--- config.mk ---
export PLATFORM = ihp-sg13g2
export DESIGN_NAME = tanh_stim_sweep
export DESIGN_NICKNAME = d
export VERILOG_FILES = /design/src/rtl/tanh_stim_pkg.sv /design/src/rtl/fixed_sat_add.sv /design/src/rtl/tanh_stim_sweep.sv
export SDC_FILE = /design/constraint.sdc
export NUM_CORES = 1
export LEC_CHECK = 0
export BUFFER_PORTS_ARGS = -buffer_cell sg13g2_buf_2
export CORE_MARGIN = 22
export CORE_UTILIZATION = 49
export CTS_BUF_LIST = sg13g2_buf_8
export CTS_CLUSTER_SIZE = 7
export DETAILED_ROUTE_END_ITERATION = 12
export PLACE_DENSITY = 0.7
export SYNTH_ARGS = -nofsm -noshare
export SYNTH_HDL_FRONTEND = slang
export SYNTH_SLANG_ARGS = --single-unit
export TNS_END_PERCENT = 5
--- constraint.sdc ---
create_clock -name clk -period 4.8 [get_ports clk]
set_input_delay 0.24 -clock clk [delete_from_list [all_inputs] [get_ports clk]]
set_output_delay 0.24 -clock clk [all_outputs]
set_load 0.1 [all_outputs]
--- src/rtl/tanh_stim_pkg.sv ---
// tanh_stim_pkg: shared FSM state type and fixed-point defaults for the tanh stimulus blocks.
package tanh_stim_pkg;
  typedef enum logic [1:0] {IDLE, EMIT, HOLD, DONE} state_e;
  localparam int DEF_WIDTH    = 18;
  localparam int DEF_EXPONENT = -12;
  localparam logic signed [DEF_WIDTH-1:0] FX_MAX = {1'b0, {(DEF_WIDTH-1){1'b1}}};
  localparam logic signed [DEF_WIDTH-1:0] FX_MIN = {1'b1, {(DEF_WIDTH-1){1'b0}}};
endpackage

--- src/rtl/fixed_sat_add.sv ---
// fixed_sat_add: combinational signed saturating adder.
//   a, b : WIDTH-bit signed operands
//   sum  : a+b clamped to the signed WIDTH-bit range
//   ovf  : high when the clamp was applied
module fixed_sat_add
  import tanh_stim_pkg::*;
#(
  parameter int WIDTH = DEF_WIDTH
) (
  input  logic signed [WIDTH-1:0] a,
  input  logic signed [WIDTH-1:0] b,
  output logic signed [WIDTH-1:0] sum,
  output logic                    ovf
);
  logic signed [WIDTH:0] wide;
  always_comb begin
    wide = {a[WIDTH-1], a} + {b[WIDTH-1], b};
    ovf  = wide[WIDTH] ^ wide[WIDTH-1];
    // On overflow the true sign is the extra bit: clamp to MAX or MIN accordingly.
    sum  = ovf ? {wide[WIDTH], {(WIDTH-1){~wide[WIDTH]}}} : wide[WIDTH-1:0];
  end
endmodule

--- src/rtl/tanh_stim_sweep.sv ---
// tanh_stim_sweep: saturating fixed-point ramp generator with valid/ready output and hold gaps.
//   start + start_val/step/n_steps/hold_cycles : sweep request and its configuration
//   out_val/out_valid/out_ready                : sample handshake toward the model input
//   busy (EMIT/HOLD), done (level), sat (sticky clip flag)
module tanh_stim_sweep
  import tanh_stim_pkg::*;
#(
  parameter int WIDTH    = DEF_WIDTH,
  parameter int EXPONENT = DEF_EXPONENT,
  parameter int CNT_W    = 16,
  parameter int HOLD_W   = 8
) (
  input  logic                    clk,
  input  logic                    rst,
  input  logic                    start,
  input  logic signed [WIDTH-1:0] start_val,
  input  logic signed [WIDTH-1:0] step,
  input  logic [CNT_W-1:0]        n_steps,
  input  logic [HOLD_W-1:0]       hold_cycles,
  output logic signed [WIDTH-1:0] out_val,
  output logic                    out_valid,
  input  logic                    out_ready,
  output logic                    busy,
  output logic                    done,
  output logic                    sat
);
  state_e                  state_q, state_d;
  logic signed [WIDTH-1:0] out_val_q, out_val_d;
  logic signed [WIDTH-1:0] step_q, step_d;
  logic [CNT_W-1:0]        n_q, n_d, idx_q, idx_d;
  logic [HOLD_W-1:0]       hold_q, hold_d, hcnt_q, hcnt_d;
  logic                    sat_q, sat_d;
  logic signed [WIDTH-1:0] next_val;
  logic                    next_ovf;

  fixed_sat_add #(.WIDTH(WIDTH)) u_add (
    .a   (out_val_q),
    .b   (step_q),
    .sum (next_val),
    .ovf (next_ovf)
  );

  always_ff @(posedge clk) begin
    if (rst) begin
      state_q   <= IDLE;
      out_val_q <= '0;
      step_q    <= '0;
      n_q       <= '0;
      idx_q     <= '0;
      hold_q    <= '0;
      hcnt_q    <= '0;
      sat_q     <= 1'b0;
    end else begin
      state_q   <= state_d;
      out_val_q <= out_val_d;
      step_q    <= step_d;
      n_q       <= n_d;
      idx_q     <= idx_d;
      hold_q    <= hold_d;
      hcnt_q    <= hcnt_d;
      sat_q     <= sat_d;
    end
  end

  always_comb begin
    state_d   = state_q;
    out_val_d = out_val_q;
    step_d    = step_q;
    n_d       = n_q;
    idx_d     = idx_q;
    hold_d    = hold_q;
    hcnt_d    = hcnt_q;
    sat_d     = sat_q;
    case (state_q)
      IDLE, DONE: begin
        if (start) begin
          step_d  = step;
          n_d     = n_steps;
          hold_d  = hold_cycles;
          sat_d   = 1'b0;
          state_d = (n_steps == '0) ? DONE : EMIT;
          if (n_steps != '0) begin
            out_val_d = start_val;
            idx_d     = '0;
          end
        end
      end
      EMIT: begin
        // The adder result is only committed on an accept, so a stalled sample stays put.
        if (out_ready) begin
          if (idx_q == n_q - CNT_W'(1)) begin
            state_d = DONE;
          end else begin
            idx_d     = idx_q + CNT_W'(1);
            out_val_d = next_val;
            sat_d     = sat_q | next_ovf;
            hcnt_d    = hold_q;
            state_d   = (hold_q == '0) ? EMIT : HOLD;
          end
        end
      end
      HOLD: begin
        hcnt_d  = hcnt_q - HOLD_W'(1);
        state_d = (hcnt_q == HOLD_W'(1)) ? EMIT : HOLD;
      end
      default: state_d = IDLE;
    endcase
  end

  always_comb begin
    out_valid = state_q == EMIT;
    busy      = (state_q == EMIT) || (state_q == HOLD);
    done      = state_q == DONE;
    out_val   = out_val_q;
    sat       = sat_q;
  end
endmodule

==> results by group, run 1 <==
Outcome
  – Status: complete, but fails checks
  – Failing checks: fanout limit

Floorplanning
  – Core area: 0.0219 mm²
  – Num ports: 86
  – # rows: 39
  – Chip width: 193 µm
  – DIE AREA: 0.0371 mm²
  – Chip Height: 193 µm
  – Starting Density: 49.5%
  – Tap cells: 0

Layout
  – Area delta synth->final: 12.5%
  – Filler Cell Count: between 1,000 and 1,500
  – Commonest cells after routing, fill and taps aside: nand2_1, dfrbpq_1, tiehi, buf_2, a21oi_1
  – Multi-input gate area: 0.00557 mm²
  – Layout Cells excl Fill: slightly above 900
  – Nets: between 900 and 1,000
  – Most common cell after layout, fill and taps aside: nand2_1
  – Fraction of layout instances using a drive strength above 1: 13.3%
  – Sequential cell area: 0.00426 mm²
  – # diodes: 0

Clocking
  – Insertion delay to the later sink of the worst-skew pair: roughly 0.23 ns
  – Maximum clock path buffer count: 2
  – Setup repair bufs after CTS: 0
  – CTS tree: done
  – Post-cts sizing count: 0
  – Root buf cell: buf_8
  – Clock slew at reported path FFs: 0.03 ns
  – Hold-fix buffers, CTS: 0
  – Num CTS Buffers: 17
  – CTS sink count: 87
  – Htree depth: 4

Synthesis
  – Ys flop type: dfrbpq_1
  – Mapped Cells: 740
  – Cell Area, Synth: 0.0108 mm²
  – Post-synthesis register bit count: 87
  – Synth cell types: 41
  – Synth warn: 1
  – Post-synthesis average cell area: 14.6 µm²
  – Post-synthesis sequential area ratio: 39.4%

Critical path
  – Setup CP Type: reg2reg
  – CP endpoint kind: flop
  – R2R cell count: 12
  – CP max stage delay: 0.43 ns
  – Required time of the critical path: 4.88 ns
  – Reg2reg end: out_val[8]
  – Cell Chain, Critical Path: nor4_2 -> nand4_1 -> nor3_2 -> xnor2_1 -> nand4_1 -> o21ai_1 -> buf_1 -> buf_1 -> buf_1 -> buf_1 -> nor2_2 -> a221oi_1
  – Most common cell on crit path: buf_1
  – CP max stage cell: nand4_1
  – Origin of the critical flop-to-flop path: n_q[0]
  – CP Data Arrival Time: about 3.0 ns
  – Critical Path Source Type: flop
  – Setup slack, reg-to-reg: 1.89 ns
  – Worst Path Max Fanout: 8

Timing
  – Setup WS post-layout: 1.89 ns
  – Slew @ Worst Pin: approximately 0.47 ns
  – Slew HR: 81.1%
  – Final Hold Viols: 0
  – Setup Skew: 0.00767 ns
  – TNS Setup: 0 ns
  – Min cycle time layout: 2.91 ns
  – Max-fanout violation count: 1
  – Period utilization: between 60% and 70%
  – RSZ-0062 raised after global routing: no
  – Setup violations, final: 0
  – Max-slew violations: 0
  – Fmax: 0.344 GHz

Global routing
  – Initial antenna violation count: 0
  – GRT Util Overall: ~8.1%
  – Largest net degree at the start of global routing: 17
  – First-pass GRT wire length: 34.7 mm
  – Total gr overflow: 0
  – Vias in the first global route: 5,481

Route
  – Post-route ant nets: 0
  – Vias per cell: 5.85
  – Drt wl/cell: about 24 µm
  – Post-route DRC violation count: 0
  – Vias: 5,375
  – Router iterations before antenna repair: 4
  – Initial DRC Count: 273
  – Drt total wl: approximately 22 mm

Place
  – Placed cells: 893
  – Placed wire-length estimate: 17.8 mm
  – Pre-CTS WS: 1.96 ns
  – IO Port Bufs: between 80 and 90
  – Final weighted congestion in routability-driven placement: 0.542

Hold path
  – Hold depth: 3
  – Hold Path End: step_q[17]
  – Worst Hold Class: in2reg
  – Hold path startpoint: step[17]

Power
  – Maximum vdd drop: between 2000 and 2500 µV
  – PwrDens: 172 mW/mm²
  – Lkg Pwr: 0.645 µW

Job
  – Max Cap Viol: 0
[logic make-up (layout without fill, tap and decap cells)]
family | count (synthesis) | count (layout) | share of synthesized area (%)
simple gates | 333 | 333 | 27.4
xor+xnor | 59 | 59 | 7.91
other cells | 1 | 87 | 0.0670
compound gates | 160 | 160 | 14.9
mux | 7 | 7 | 1.19
flops | 87 | 87 | 39.4
buf+inv | 93 | 186 | 9.14
[final cells by class]
cell class / instances / area share [%]
multi-input cells: 559 / 45.7
flip-flops and latches: 87 / 35.0
repair buffers: 125 / 8.72
tie cells: 87 / 5.19
clock buffers: 17 / 3.29
inverters: 35 / 1.67
clock inverters: 9 / 0.402
[Yosys cell counts (16+ instances only)]
cell type / number / share of area [%]
nand2_1: 113 / 7.6
dfrbpq_1: 87 / 39
a21oi_1: 84 / 7.0
nor2_1: 61 / 4.1
xnor2_1: 45 / 6.0
buf_1: 35 / 2.3
inv_1: 34 / 1.7
o21ai_1: 34 / 2.8
nor3_1: 28 / 2.3
nand3_1: 18 / 1.5
nor4_1: 18 / 1.8
a221oi_1: 16 / 2.1
or2_1: 16 / 1.3
[sequential cells by signal, summed over array words and instances (netlist names)]
name and cells:
hcnt_q 8, n_q 16, state_q 2, out_val 18, idx_q 16, step_q 18
hold_q 8, sat 1
[report_power, final]
group | switching, µW | internal (µW)
Combinational | 334 | 170
Clock | 198 | 264
Sequential | 55.8 | 1070
[critical path: cells and delay by family, from the launching register on]
family	cells	cell delay (ns)
buf+inv	4	0.78
compound gates	2	0.40
simple gates	5	1.23
flops	1	0.23
xor+xnor	1	0.12
[per-layer routing]
layer	wire [µm]	vias up	global-route usage (%)
Metal5	60	-	0
Metal4	555	4	0
Metal3	10000	100	13.0
Metal2	11400	2411	20.1
Metal1	-	2860	-
[how the worst max path moves through the flow]
stage	from	to	slack [ns]	cells past startpoint
global route	n_q[0]	out_val[8]	1.69	12
CTS	n_q[0]	out_val[8]	1.93	12
floorplan	state_q[0]	out_val[13]	2.65	14
detailed placement	n_q[0]	out_val[8]	1.96	12
global placement	n_q[1]	out_val[7]	2.10	12
finish	n_q[0]	out_val[8]	1.89	12
[metrics by stage]
| step | area (µm²) | hold WS (ns) | power, µW | util, % |
|---|---|---|---|---|
| finish | 12200 | 0.177 | 2090 | 55.7 |
| CTS | 12200 | 0.162 | 2100 | 55.7 |
| global route | 12200 | 0.162 | 2180 | 55.7 |
| detailed placement | 11700 | 0.285 | 1640 | 53.6 |
| global placement | 11700 | 0.282 | 1620 | 53.6 |
| floorplan | 11400 | 0.283 | 1550 | - |
(Power assumes the default switching activity.)
==> inputs of run 2 (changes only) <==
--- a/config.mk
+++ b/config.mk
@@ -5,13 +5,14 @@
 export SDC_FILE = /design/constraint.sdc
 export NUM_CORES = 1
 export LEC_CHECK = 0
+export ABC_AREA = 1
 export BUFFER_PORTS_ARGS = -buffer_cell sg13g2_buf_2
 export CORE_MARGIN = 22
 export CORE_UTILIZATION = 49
 export CTS_BUF_LIST = sg13g2_buf_8
 export CTS_CLUSTER_SIZE = 7
 export DETAILED_ROUTE_END_ITERATION = 12
-export PLACE_DENSITY = 0.7
+export PLACE_DENSITY = 0.74
 export SYNTH_ARGS = -nofsm -noshare
 export SYNTH_HDL_FRONTEND = slang
 export SYNTH_SLANG_ARGS = --single-unit
==> constraint.sdc (replaced) <==
create_clock -name clk -period 2.3 [get_ports clk]
set_input_delay 0.115 -clock clk [delete_from_list [all_inputs] [get_ports clk]]
set_output_delay 0.115 -clock clk [all_outputs]
set_load 0.1 [all_outputs]
==> run 2 against run 1 <==
Against the previous run: the flow still finishes with violations (fanout limit); die area fell by 6.6%; non-clock buffer count rose by 41; first-iteration DRC count fell by 17%; hold slack got worse by 0.14 ns; sequential power rose by 140%; count of clock-buffer cells in the layout did not move.
==> results by group, run 2 <==
Critical path
  – Setup CP Type: reg2reg
  – Worst Path Max Fanout: 8
  – Required time of the critical path: roughly 2.4 ns
  – CP Data Arrival Time: 2.40 ns
  – CP startpoint: n_q[1]
  – Origin of the critical flop-to-flop path: n_q[1]
  – Setup slack, reg-to-reg: approximately 0.00019 ns
  – Worst setup path endpoint: idx_q[3]
  – Reg2reg end: idx_q[3]
  – R2R cell count: 22
  – CP endpoint kind: flop
  – Critical Path Source Type: flop

Route
  – Post-route DRC violation count: 0
  – Wl on Metal2: 10.4 mm
  – Initial DRC Count: 226
  – Drt total wl: just under 20 mm
  – Post-route ant nets: 0
  – Vias: 5,192
  – Vias per cell: 5.24
  – Metal4 WL post-DR: 446 µm
  – Router iterations before antenna repair: 4
  – WL Metal3: around 8.8 mm
  – Drt wl/cell: slightly below 20 µm

Power
  – Lkg Pwr: 0.528 µW
  – Sequential Power Share: 44.8%
  – Internal cell power: 3940 µW
  – Sw Share: 35.4%
  – Psw: around 2200 µW
  – Comb pwr share: between 30 and 40%
  – Tot Pwr: 6110 µW
  – Clock share of power: ~16%
  – Maximum vdd drop: around 6700 µV
  – PwrDens: 498 mW/mm²

Timing
  – RSZ-0062 raised after global routing: yes
  – Max-fanout violation count: 1
  – Max-slew violations: 0
  – Slew HR: 87.5%
  – Slew @ Worst Pin: 0.314 ns
  – Hold Slack: 0.0421 ns
  – Setup violations, final: 0
  – Period utilization: 100%
  – Setup WS post-layout: a little under 0.0002 ns
  – Min cycle time layout: 2.30 ns
  – Setup Skew: 0.00737 ns
  – Final Hold Viols: 0
  – Fmax: ~0.43 GHz

Clocking
  – Root buf cell: buf_8
  – CTS sink count: between 80 and 90
  – Clock slew at reported path FFs: 0.03 ns
  – Htree depth: 4
  – Num CTS Buffers: 17
  – Maximum clock path buffer count: 2
  – Insertion delay to the later sink of the worst-skew pair: 0.23 ns
  – CTS tree: done

Layout
  – Area delta synth->final: 23.9%
  – # diodes: 0
  – Post-route cell area: 0.0123 mm²
  – Fraction of layout instances using a drive strength above 1: 16.3%
  – Layout Cells excl Fill: 991
  – Commonest cells after routing, fill and taps aside: nand2_1, inv_1, a21oi_1, buf_2, tiehi
  – Nets: 1,042
  – Most common cell after layout, fill and taps aside: nand2_1

Synthesis
  – Top-count cell post-synth: nand2_1
  – Synth warn: 1
  – Synth cell types: 32
  – Area share of the largest cell type after synthesis: 43.0%
  – Ys flop type: dfrbpq_1
  – Mapped Cells: 740
  – Yosys top cell by area: dfrbpq_1
  – Post-synthesis register bit count: 87
  – Post-synthesis sequential area ratio: 43.0%
  – Post-synthesis average cell area: 13.4 µm²
  – Synth cell count leaders: nand2_1, a21oi_1, inv_1, dfrbpq_1, o21ai_1
  – Synth area leaders: dfrbpq_1, nand2_1, a21oi_1, o21ai_1, inv_1
  – Cell Area, Synth: 0.00990 mm²

Global routing
  – Initial antenna violation count: 0
  – Vias in the first global route: 5,154
  – First-pass GRT wire length: 30.9 mm
  – Largest net degree at the start of global routing: 17
  – Total gr overflow: 0
  – GRT Util Overall: 7.79%

Floorplanning
  – Num ports: 86
  – Core area: 0.0199 mm²
  – Tap cells: 0
  – Chip Height: between 150 and 200 µm
  – # rows: 37
  – DIE AREA: approximately 0.035 mm²
  – Starting Density: about half
  – Chip width: roughly 190 µm

Place
  – Final weighted congestion in routability-driven placement: 0.544
  – Placed cells: 931
  – IO Port Bufs: 85
  – Placed wire-length estimate: ~16 mm
  – Cell Area, Placed: about 0.011 mm²
  – Pre-CTS WS: -0.0451 ns

Outcome
  – Failing checks: fanout limit
  – Status: complete, but fails checks

Hold path
  – Worst Hold Class: in2reg

Job
  – Max Cap Viol: 0
## run 2: cells by family (layout without fill, tap and decap cells)
kind of cell	after synthesis	after routing	synth area share (%)
AND/OR/NAND/NOR	295	295	24.3
AO/OA/AOI/OAI	184	184	17.0
buffers and inverters	131	296	9.40
flip-flops	87	87	43.0
XOR/XNOR	42	42	6.15
other	1	87	0.0733
## run 2: area by class of cell
cell class	instances	area, µm²
clock buffer	17	401
clock inverter	15	81.6
fill	1116	7600
inverter	98	548
multi-input combinational	521	4810
sequential	87	4270
tie	87	631
timing repair buffer	166	1530
## run 2: worst min path at each step
stage	from	endpoint	slack (ns)	cells after the start
after detailed placement	hold_cycles[2]	hold_q[2]	0.28	3
final	hold_cycles[2]	hold_q[2]	0.04	3
after global placement	step[3]	step_q[3]	0.28	3
after floorplan	rst	idx_q[0]	0.17	1
after global routing	hold_cycles[2]	hold_q[2]	0.02	3
after CTS	step[8]	step_q[8]	0.03	3
## run 2: power by group through the flow
stage / Sequential, µW / Clock [µW] / Combinational, µW
CTS: 2730 / 995 / 2290
global route: 2770 / 1050 / 2640
floorplan: 3090 / 0 / 1440
detailed placement: 2750 / 0 / 2260
global placement: 2740 / 0 / 2230
finish: 2730 / 966 / 2410
## run 2: per-stage QoR
stage                     TNS (ns)  util, %
after CTS                        0     60.0
after global placement           0     57.3
after floorplan                  0        -
after global routing         -6.63     61.8
after detailed placement    -0.360     57.3
final                            0     61.8
## run 2: timing repair
action,CTS,global route
pin swaps,3,24
setup buffers,3,26
endpoints found under the setup margin,25,44
gates resized for setup,5,34
hold buffers,0,0
hold endpoints to repair,0,0
## run 2: per-layer routing
layer | up-vias | track usage, % | share of wire (%)
Metal1 | 2840 | - | -
Metal2 | 2250 | 19.3 | 53
Metal3 | 99 | 12.6 | 45
Metal4 | 3 | 0 | 2.3
Metal5 | - | 0 | 0.13
## run 2: critical path, cell delays in order, from the launching register on
cell and delay, ns:
dfrbpq_2 0.18, nor2_2 0.08, nand3_1 0.12, nor2_2 0.08, nand4_1 0.18, nor2_2 0.12
nand2_2 0.07, nor2_2 0.08, nand2_2 0.08, nor3_2 0.12, buf_2 0.11, xnor2_1 0.07
xnor2_1 0.10, nand3_1 0.06, nand2b_2 0.10, nand2_2 0.06, nor2b_2 0.10, buf_8 0.12
inv_8 0.04, buf_8 0.08, nor2_1 0.11, nor2_2 0.06, nor3_2 0.06
==> inputs of run 3 (changes only) <==
--- a/config.mk
+++ b/config.mk
@@ -7,7 +7,7 @@
 export LEC_CHECK = 0
 export ABC_AREA = 1
 export BUFFER_PORTS_ARGS = -buffer_cell sg13g2_buf_2
-export CORE_MARGIN = 22
+export CORE_MARGIN = 24
 export CORE_UTILIZATION = 49
 export CTS_BUF_LIST = sg13g2_buf_8
 export CTS_CLUSTER_SIZE = 7
==> run 3 against run 2 <==
Against the previous run: the flow still finishes with violations (fanout limit); critical path depth rose by 7; utilization is 2.2 points higher; sequential cell count did not move; fmax grew 0.66%; wire length grew 0.96%; sequential power hardly changed; register-to-register slack improved by 0.02 ns; total power rose by 1.7%; sequential share of layout area down 0.28 points; clock power increased by 2%; hold slack better by 0.0079 ns; largest cell class unchanged.
==> results by group, run 3 (same netlist as run 2, synthesis figures left out) <==
Job
  – Max Cap Viol: 0

Route
  – Initial DRC Count: 270
  – Post-route ant nets: 0
  – Vias per cell: between 5 and 6
  – Metal4 WL post-DR: roughly 600 µm
  – Post-route DRC violation count: 0
  – Vias: 5,105
  – Router iterations before antenna repair: 4
  – Drt total wl: 19.9 mm
  – WL Metal3: 8.84 mm
  – Drt wl/cell: 20.1 µm
  – Wl on Metal2: 10.5 mm

Place
  – Placed wire-length estimate: 15.5 mm
  – Final weighted congestion in routability-driven placement: 0.549
  – IO Port Bufs: 85
  – Cell Area, Placed: 0.0114 mm²

Floorplanning
  – # rows: 36
  – DIE AREA: 0.0362 mm²
  – Core area: between 0.015 and 0.02 mm²
  – Tap cells: 0
  – Num ports: 86
  – Starting Density: between 50% and 60%
  – Chip Height: between 150 and 200 µm
  – Chip width: about 190 µm

Timing
  – Setup violations, final: 0
  – Max-fanout violation count: 1
  – Max-slew violations: 0
  – Slew HR: between 80 and 90%
  – RSZ-0062 raised after global routing: yes
  – Fmax: 0.438 GHz
  – Period utilization: 99.3%
  – Slew @ Worst Pin: between 0.2 and 0.3 ns
  – Hold Slack: between 0.04 and 0.05 ns
  – Final Hold Viols: 0
  – Setup Skew: roughly 0.0053 ns
  – Min cycle time layout: 2.28 ns

Layout
  – Final Core Density: 64.0%
  – Fraction of layout instances using a drive strength above 1: 17.9%
  – Post-route cell area: ~0.012 mm²
  – Commonest cells after routing, fill and taps aside: nand2_1, inv_1, a21oi_1, buf_2, tiehi
  – Filler Cell Count: 1,090
  – Nets: between 1,000 and 1,500
  – Most common cell after layout, fill and taps aside: nand2_1
  – Area delta synth->final: 24.9%
  – Multi-input gate area: 0.00484 mm²
  – # diodes: 0
  – Sequential cell area: 0.00427 mm²

Clocking
  – Root buf cell: buf_8
  – Maximum clock path buffer count: 2
  – Clock slew at reported path FFs: 0.03 ns
  – Hold-fix buffers, CTS: 0
  – Insertion delay to the later sink of the worst-skew pair: 0.23 ns
  – CTS tree: done
  – Num CTS Buffers: 17
  – Htree depth: 4
  – CTS sink count: 87

Critical path
  – Worst Path Max Fanout: 4
  – Required time of the critical path: 2.41 ns
  – CP Data Arrival Time: around 2.4 ns
  – Setup CP Type: reg2reg
  – Reg2reg end: out_val[10]
  – CP max stage delay: 0.20 ns
  – Critical Path Source Type: flop
  – Setup slack, reg-to-reg: 0.02 ns
  – CP max stage cell: dfrbpq_2
  – R2R cell count: 29
  – Most common cell on crit path: buf_1
  – CP endpoint kind: flop
  – Origin of the critical flop-to-flop path: out_val[0]

Hold path
  – Worst Hold Class: in2reg
  – Hold path startpoint: step[5]
  – Hold Path End: step_q[5]
  – Hold depth: 3

Power
  – PwrDens: roughly 500 mW/mm²
  – Lkg Pwr: 0.489 µW
  – Maximum vdd drop: 7010 µV

Global routing
  – GRT Util Overall: 7.18%
  – Largest net degree at the start of global routing: 17
  – Total gr overflow: 0
  – Initial antenna violation count: 0
  – First-pass GRT wire length: 30.4 mm
  – Vias in the first global route: 5,124

Outcome
  – Failing checks: fanout limit
  – Status: complete, but fails checks
## run 3: cell count changes in the layout (fill, tap and decap cells not counted), sizes merged
cell	change
buf	-3
## run 3: critical path: cells and delay by family, from the launching register on
kind	cells	cell delay, ns
flip-flops	1	0.20
AO/OA/AOI/OAI	2	0.20
AND/OR/NAND/NOR	16	1.02
buffers and inverters	11	0.74
## run 3: timing repair
item,CTS,global route
setup endpoints to repair,16,43
pin swaps,1,16
gates resized for setup,3,51
setup buffers,1,23
## run 3: area by class of cell
cell class	count	share of cell area, %
Multi-Input combinational cell	521	39.1
Sequential cell	87	34.5
Timing Repair Buffer	163	13.0
Tie cell	87	5.10
Inverter	98	4.43
Clock buffer	17	3.24
Clock inverter	15	0.660
## run 3: report_power, final
part,switching (µW),total (µW),internal (µW)
Clock,422,981,558
Combinational,1560,2490,927
Sequential,205,2740,2530
Total,2190,6210,4020
## run 3: through the flow
stage	worst slack (ns)	total power [µW]	TNS, ns	instances
floorplan	0.0189	4530	0	826
global placement	-0.0200	5010	-0.0499	932
detailed placement	-0.0604	5030	-0.674	932
CTS	0.0201	6030	0	965
global route	-0.174	6580	-3.78	988
finish	0.0153	6210	0	988
## run 3: worst max path at each step
stage | start | endpoint | slack (ns)
after global placement | step_q[0] | out_val[1] | -0.02
after detailed placement | step_q[0] | out_val[14] | -0.06
final | out_val[0] | out_val[10] | 0.02
after floorplan | out_val[1] | out_val[16] | 0.02
after global routing | out_val[0] | out_val[10] | -0.17
after CTS | out_val[1] | out_val[16] | 0.02
## run 3: routing by layer
layer / track usage [%] / share of wire, %
Metal5: 0 / 0
Metal4: 0 / 3.0
Metal3: 12.0 / 44
Metal2: 17.3 / 53
